[config.mk]
export PLATFORM = ihp-sg13g2
export DESIGN_NAME = spi_config_master
export DESIGN_NICKNAME = d
export VERILOG_FILES = /design/src/rtl/spi_config_master.sv
export SDC_FILE = /design/constraint.sdc
export NUM_CORES = 1
export LEC_CHECK = 0
export BUFFER_PORTS_ARGS = -buffer_cell sg13g2_buf_1
export CORE_MARGIN = 25
export CORE_UTILIZATION = 60
export CTS_BUF_LIST = sg13g2_buf_2 sg13g2_buf_4 sg13g2_buf_8
export DETAILED_ROUTE_END_ITERATION = 12
export GPL_ROUTABILITY_DRIVEN = 1
export PLACE_DENSITY = 0.88
export SETUP_SLACK_MARGIN = 0.3
export SLEW_MARGIN = 20
export SYNTH_ARGS = -nofsm -noshare
export SYNTH_HDL_FRONTEND = slang
export SYNTH_SLANG_ARGS = --single-unit
[constraint.sdc]
create_clock -name SCLK -period 2.3 [get_ports SCLK]
set_input_delay 0.46 -clock SCLK [delete_from_list [all_inputs] [get_ports SCLK]]
set_output_delay 0.46 -clock SCLK [all_outputs]
set_load 0.01 [all_outputs]
[src/rtl/spi_config_master.sv]
// spi_config_master: SPI mode-0 master sending instr, optional 16-bit addr, then N payload bytes.
// Optional readback of MISO payload bytes is compiled in with SPI_CONFIG_MASTER_READBACK_EN.
// Pin outputs are registered from the current state, so they trail the FSM by one SCLK cycle.
module spi_config_master #(
    parameter int CLK_DIV = 2,
    parameter int LEN_W   = 8
) (
    input  logic             SCLK,
    input  logic             RESET,
    input  logic             start_i,
    input  logic [7:0]       instr_i,
    input  logic [15:0]      addr_i,
    input  logic             has_addr_i,
    input  logic [LEN_W-1:0] len_i,
    input  logic [7:0]       tx_data_i,
    output logic             tx_ack_o,
    output logic [7:0]       rx_data_o,
    output logic             rx_valid_o,
    output logic             busy_o,
    output logic             done_o,
    output logic             spi_sclk_o,
    output logic             spi_mosi_o,
    output logic             spi_ss_o,
    input  logic             spi_miso_i
);
    typedef enum logic [2:0] {IDLE, SETUP, SHIFT_LO, SHIFT_HI, HOLD, GAP} state_t;
    localparam int RW = LEN_W + 2;
    localparam logic [7:0] DIV_M1 = 8'(CLK_DIV - 1);

    state_t           state_q, state_d;
    logic [7:0]       cnt_q, cnt_d, sh_q, sh_d;
    logic [2:0]       bit_q, bit_d;
    logic [RW-1:0]    rem_q, rem_d, nxt;
    logic [LEN_W-1:0] len_q, len_d;
    logic [15:0]      addr_q, addr_d;
    logic             tx_ack_q, tx_ack_d, ss_q, sclk_q, mosi_q, busy_q, done_q;
    logic             cnt_done, byte_end, on_wire;

    assign cnt_done = cnt_q == 8'd0;
    assign byte_end = state_q == SHIFT_HI && cnt_done && bit_q == 3'd0;
    assign nxt      = rem_q - RW'(1);
    assign on_wire  = state_q inside {SETUP, SHIFT_LO, SHIFT_HI};

    // Next state, half-period timer, bit/byte counters and the byte loader
    always_comb begin
        state_d  = state_q;
        cnt_d    = (state_q == IDLE || cnt_done) ? DIV_M1 : cnt_q - 8'd1;
        sh_d     = sh_q;
        bit_d    = bit_q;
        rem_d    = rem_q;
        len_d    = len_q;
        addr_d   = addr_q;
        tx_ack_d = 1'b0;
        case (state_q)
            IDLE: if (start_i) begin
                state_d = SETUP;
                len_d   = len_i;
                addr_d  = addr_i;
                sh_d    = instr_i;
                bit_d   = 3'd7;
                rem_d   = RW'(1) + (has_addr_i ? RW'(2) : RW'(0)) + RW'(len_i);
            end
            SETUP:    state_d = cnt_done ? SHIFT_LO : SETUP;
            SHIFT_LO: state_d = cnt_done ? SHIFT_HI : SHIFT_LO;
            SHIFT_HI: if (cnt_done) begin
                bit_d   = bit_q - 3'd1;
                sh_d    = {sh_q[6:0], 1'b0};
                state_d = SHIFT_LO;
                if (bit_q == 3'd0) begin
                    rem_d    = nxt;
                    state_d  = (nxt == '0) ? HOLD : SHIFT_LO;
                    tx_ack_d = nxt != '0 && nxt <= RW'(len_q);
                    sh_d     = nxt > RW'(len_q) ? (nxt == RW'(len_q) + RW'(2) ? addr_q[15:8] : addr_q[7:0]) : tx_data_i;
                end
            end
            HOLD:    state_d = cnt_done ? GAP : HOLD;
            GAP:     state_d = cnt_done ? IDLE : GAP;
            default: state_d = IDLE;
        endcase
    end

    // FSM and datapath registers
    always_ff @(posedge SCLK or posedge RESET) begin
        if (RESET) begin
            state_q  <= IDLE;
            cnt_q    <= '0;
            sh_q     <= '0;
            bit_q    <= '0;
            rem_q    <= '0;
            len_q    <= '0;
            addr_q   <= '0;
            tx_ack_q <= 1'b0;
        end else begin
            state_q  <= state_d;
            cnt_q    <= cnt_d;
            sh_q     <= sh_d;
            bit_q    <= bit_d;
            rem_q    <= rem_d;
            len_q    <= len_d;
            addr_q   <= addr_d;
            tx_ack_q <= tx_ack_d;
        end
    end

    // Glitch-free registered pins; done fires on the first IDLE cycle after a frame
    always_ff @(posedge SCLK or posedge RESET) begin
        if (RESET) begin
            ss_q   <= 1'b1;
            sclk_q <= 1'b0;
            mosi_q <= 1'b0;
            busy_q <= 1'b0;
            done_q <= 1'b0;
        end else begin
            ss_q   <= !(on_wire || state_q == HOLD);
            sclk_q <= state_q == SHIFT_HI;
            mosi_q <= on_wire && sh_q[7];
            busy_q <= state_q != IDLE;
            done_q <= busy_q && state_q == IDLE;
        end
    end

    assign tx_ack_o   = tx_ack_q;
    assign busy_o     = busy_q;
    assign done_o     = done_q;
    assign spi_sclk_o = sclk_q;
    assign spi_mosi_o = mosi_q;
    assign spi_ss_o   = ss_q;

`ifdef SPI_CONFIG_MASTER_READBACK_EN
    logic [7:0] rx_sh_q, rx_sh_d, rx_data_q;
    logic       rx_valid_q, pay_byte;

    assign pay_byte = rem_q <= RW'(len_q);

    // MISO is taken on the first cycle of SHIFT_HI, i.e. at the visible rising edge
    always_comb begin
        rx_sh_d = (state_q == SHIFT_HI && cnt_q == DIV_M1) ? {rx_sh_q[6:0], spi_miso_i} : rx_sh_q;
    end

    // Publish completed payload-position bytes only
    always_ff @(posedge SCLK or posedge RESET) begin
        if (RESET) begin
            rx_sh_q    <= '0;
            rx_data_q  <= '0;
            rx_valid_q <= 1'b0;
        end else begin
            rx_sh_q    <= rx_sh_d;
            rx_valid_q <= byte_end && pay_byte;
            if (byte_end && pay_byte) rx_data_q <= rx_sh_d;
        end
    end

    assign rx_data_o  = rx_data_q;
    assign rx_valid_o = rx_valid_q;
`else
    logic unused_miso;
    assign unused_miso = spi_miso_i ^ byte_end;
    assign rx_data_o   = 8'h00;
    assign rx_valid_o  = 1'b0;
`endif
endmodule

Word-level counts from Yosys, hierarchy flattened
Index checks and enable logic that the tools add are counted.
Widths: inputs -> output; s select.

word-level totals
  bits in registers = 62
  output and inout bits = 15

operators by class
  add/sub/neg operators = 6
  magnitude comparators = 2
  equality and inequality tests = 9
  muxes and demuxes = 27
  reductions and logical operators = 18

operator list
  cell                   number
  $mux 8                 6
  $mux 10                3
  $mux 3                 7
  $pmux 10 s2            1
  $pmux 3 s6             1
  $pmux 8 s2             1
  $eq 10x9->1            1
  $gt 10x8->1            1
  $le 10x8->1            1
  $logic_not 10->1       1
  $reduce_bool 10->1     1
  $sub 10x1->10 const B  1
  $add 3x8->9            1
  $add 8x2->9 const B    1
  $logic_not 8->1        1
  $sub 8x1->8 const B    1
  $eq 3x2->1 const B     2
  $eq 3x3->1 const B     2
  $logic_not 3->1        2
  $pmux 3 s2             1
  $reduce_bool 3->1      2
  $mux 1                 5
  $mux 2                 2
  $ne 2x2->1 const B     2
  other kinds (11)       15

Depth between registers and ports, before layout
  word-level depth = 7
  depth in mapped cells = 12
  gate-level depth less buffers = 8

Worst setup path before layout
No wires, ideal clock.

  path kind = register -> register
  start point = reg rem_q[2]
  end point = reg sh_q[0]
  library setup time = 0.125 ns
  arrival = 1.585 ns
  setup slack = 0.591 ns
  cell stages (with the launch flop) = 12
  buffers on the path = 3
  clock period less this slack = 1.709 ns
  cell sequence = dfrbpq_1 > buf_16 > or4_1 > buf_2 > xnor2_1 > mux2_1 > a22oi_1 > nor4_2 > nand2b_2 > buf_4 > a221oi_1 > o21ai_1

on the way
  word-level cells in the longest chain between the ends = 7
  elaborated cells on any way between the ends = 8
  classes of those cells = add/sub (1); order compare (1); eq/ne (1); mux (5)

ends and longest elaborated chain
  item                                                                 RTL line  source
  from (decl)                                                          33        logic [RW-1:0] rem_q, rem_d, nxt;
  from (signal assigned)                                               98        rem_q <= rem_d;
  $sub 10x1->10 (*)                                                    41        assign nxt = rem_q - RW'(1);
  parallel branches: the longest is 2 deep, another holds $gt 10x8->1  n/a
  $mux 8 (*)                                                           73        sh_d = nxt > RW'(len_q) ? (nxt == RW'(len_q) + RW'(2) ? addr_q[15:8] : addr_q[7:0]) : tx_data_i;
  $mux 8 (*)                                                           69        if (bit_q == 3'd0) begin
  $mux 8 (*)                                                           65        SHIFT_HI: if (cnt_done) begin
  $pmux 8 s2 (*)                                                       54        case (state_q)
  to (signal assigned)                                                 87        sh_q <= '0;
  to (signal assigned)                                                 96        sh_q <= sh_d;
  to (decl)                                                            31        logic [7:0] cnt_q, cnt_d, sh_q, sh_d;

Every way passes the cells marked *. The select of a mux whose other input is x is not followed.
A chain may end at the register's enable or synchronous reset.

Worst setup path after layout
  start point = reg cnt_q[0]
  end point = reg rem_q[6]

on the way
  word-level cells in the longest chain between the ends = 3

ends and longest elaborated chain
  item                               RTL line  source
  from (decl)                        31
  from (signal assigned)             95        cnt_q <= cnt_d;
  $logic_not 8->1                    39        assign cnt_done = cnt_q == 8'd0;
  $ne 2x2->1 (no source line)        n/a
  $reduce_and 4->1 (no source line)  n/a

Every way passes these cells.

==> flow_metrics.tcl <==
set metrics [dict create \
    cts_buffer_depth 2 \
    diodes 0 \
    clockRootBuffer "buf_4" \
    cp_max_fo 7 \
    worstMarginPinSlew_ns 0.308 \
    avgSynthCellArea_um2 16.3 \
    post_drt_wl_per_cell_um 26.0 \
    maxCapViolations 0 \
    drc_errors 0 \
    worstSkewPairLatency_ns 0.34 \
    die-area_mm2 0.0253 \
    dp.cells 485 \
    fin_worst_skew_ns 0.0125 \
    fin_crit_ns 1.83 \
    routabilityCongestion 0.496 \
    postRouteAntennaNets 0 \
    synthCells 438 \
    viasPerCell 6.68 \
    syn_to_final_growth_pct 5.74 \
    synth.distinct_cells 37 \
    grt_pass1_vias 3120 \
    grt_pass1_wl_mm 20.5 \
    htree_levels 4 \
    hpwl_mm 10.3 \
    critPathCaptureType "flip-flop" \
    vias 3366 \
    grt_max_degree 17 \
    grt_overflow 0 \
    grt_antenna_before_repair 0 \
    path_clk_slew_ns 0.03 \
    drv_fanout 1 \
    io_pins 60 \
    rsz0062_at_grt "no" \
    start_util_pct 62.2 \
    slew_violations 0 \
    cts_tree "built" \
    cp-start-kind "flip-flop" \
    final_util_pct 65.8 \
    routed_wl_mm 13.1 \
    finalHoldViolCount 0 \
    fin_crit_sh_pct 79.7 \
    worstSetupPathType "reg -> reg" \
    clock-sinks 62 \
    gr-usage-all-layers_pct 7.02 \
    drt_first_pass_iters 4 \
    relSlewSlack_pct 87.7 \
    setup_viol_count_final 0 \
    max_freq_ghz 0.545 \
    design.core.area_mm2 0.0115 \
    ys_seq_area_share_pct 42.5 \
    leakagePower_nw 291 \
    ys_seq_elements 62 \
    power.density_mw_per_mm2 657 \
    synthFlopType "dfrbpq_1" \
    cts.hold.buffers_added 0 \
    syn_area_mm2 0.00714 \
    n_tap_cell 0 \
    ir_drop_mv 7.84 \
    drive_gt1_share_pct 5.16 \
    ys_warn_count 1 \
    dieHeight_um 159 \
    setup_tns_ns 0 \
    port_buffers 49 \
    nets 549 \
    num_rows 28 \
    min_path_type "reg -> reg" \
    cts_made_buffers 17 \
    cp_data_arrival_time_ns 2.04 \
    drtIter0Drc 227 \
    layoutNonFillerInstCount 504 \
    violations "fanout limit" \
    die_w_um 159 \
    critPathRequiredTime_ns 2.51 \
    outcome "finished, violations left" \
]
[layout make-up]
| class | count | area [µm²] |
|---|---|---|
| Tie cell | 9 | 65.3 |
| Sequential cell | 62 | 3040 |
| Fill cell | 563 | 3930 |
| Timing Repair Buffer | 87 | 631 |
| Clock buffer | 17 | 392 |
| Multi-Input combinational cell | 314 | 3340 |
| Clock inverter | 2 | 10.9 |
| Inverter | 13 | 70.8 |
[metrics by stage]
stage / hold slack [ns] / total power (W) / area, µm² / setup WS [ns]
5_1_grt: 0.269 / 0.00523 / 7550 / 0.307
2_1_floorplan: 0.255 / 0.00397 / 7200 / 0.545
4_1_cts: 0.281 / 0.00493 / 7540 / 0.424
3_3_place_gp: 0.261 / 0.00398 / 7140 / 0.480
6_report: 0.277 / 0.00496 / 7550 / 0.467
3_5_place_dp: 0.264 / 0.00409 / 7140 / 0.440
[kinds of logic (layout without fill, tap and decap cells)]
logic type,count (synthesis),after routing,share of synthesized area [%]
simple gates,153,153,19.9
compound gates,115,115,16.2
flops,62,62,42.5
buf+inv,61,119,10.7
mux,25,25,6.35
xor+xnor,21,21,4.27
other cells,1,9,0.102
[repair_timing]
| item | in CTS | in global routing |
|---|---|---|
| gates resized for setup | 0 | 1 |
| setup buffers | 0 | 0 |
| endpoints found under the setup margin | 0 | 3 |
[Yosys cell counts, types with 6 or more instances]
cell type	count	share of area, %
a21oi_1	23	2.9
a221oi_1	11	2.2
a22oi_1	17	2.6
and2_1	14	1.8
buf_1	21	2.1
buf_2	7	0.89
buf_4	9	1.8
buf_8	7	2.3
dfrbpq_1	62	43
inv_1	13	0.99
mux2_1	25	6.4
nand2_1	15	1.5
nand2b_1	6	0.76
nand3_1	9	1.1
nor2_1	45	4.6
nor2b_1	16	2.0
nor3_1	13	1.7
o21ai_1	59	7.5
xnor2_1	15	3.0
xor2_1	6	1.2
[cell usage in the layout (no fill, tap or decap), drive strengths merged, types with 4 or more instances in the layout]
cell type / count
nand3b: 5
nand2b: 7
a22oi: 17
nor4: 8
tielo: 9
nand4: 5
a21oi: 23
inv: 15
mux2: 25
xor2: 6
nor3: 14
nor2b: 16
and2: 14
nand3: 9
nor2: 46
a221oi: 11
xnor2: 15
dfrbpq: 62
nand2: 15
o21ai: 59
a21o: 5
buf: 104
or3: 4
[registers in the layout, indices dropped and copies added, names as in the netlist]
signal / cells
addr_q: 16
rem_q: 10
cnt_q: 8
len_q: 8
sh_q: 8
bit_q: 3
state_q: 3
busy_o: 1
done_o: 1
spi_mosi_o: 1
spi_sclk_o: 1
spi_ss_o: 1
tx_ack_o: 1
[worst max-delay path: stages, from the launching register on]
cell and delay [ns]:
dfrbpq_1 0.20, or3_1 0.22, nor4_2 0.14, nor2b_1 0.18, and2_1 0.15, o21ai_1 0.15, or2_1 0.22, buf_1 0.18
buf_1 0.12, o21ai_1 0.10, o21ai_1 0.06
[worst paths after layout]
path | cells after the start | slack, ns | endpoint | from
setup / recovery | 10 | 0.47 | rem_q[6] | cnt_q[0]
hold / removal | 1 | 0.28 | done_o | busy_o
setup reg to reg | 10 | 0.47 | rem_q[6] | cnt_q[0]
hold reg to reg | 1 | 0.28 | done_o | busy_o
max in group asynchronous | 4 | 1.26 | rem_q[9] | RESET
min in group asynchronous | 2 | 0.45 | addr_q[10] | RESET
[metal layers]
| metal | up-vias | global-route usage (%) | routed length [µm] |
|---|---|---|---|
| Metal1 | 1699 | - | - |
| Metal2 | 1514 | 19.0 | 6930 |
| Metal3 | 153 | 10.1 | 5410 |
| Metal4 | 0 | 0.0175 | 755 |
| Metal5 | - | 0 | 0 |
[power by group]
| group | internal [W] | switching [W] |
|---|---|---|
| Sequential | 0.00207 | 0.000262 |
| Clock | 0.000526 | 0.000307 |
| Combinational | 0.000755 | 0.00104 |
(Power assumes the default switching activity.)
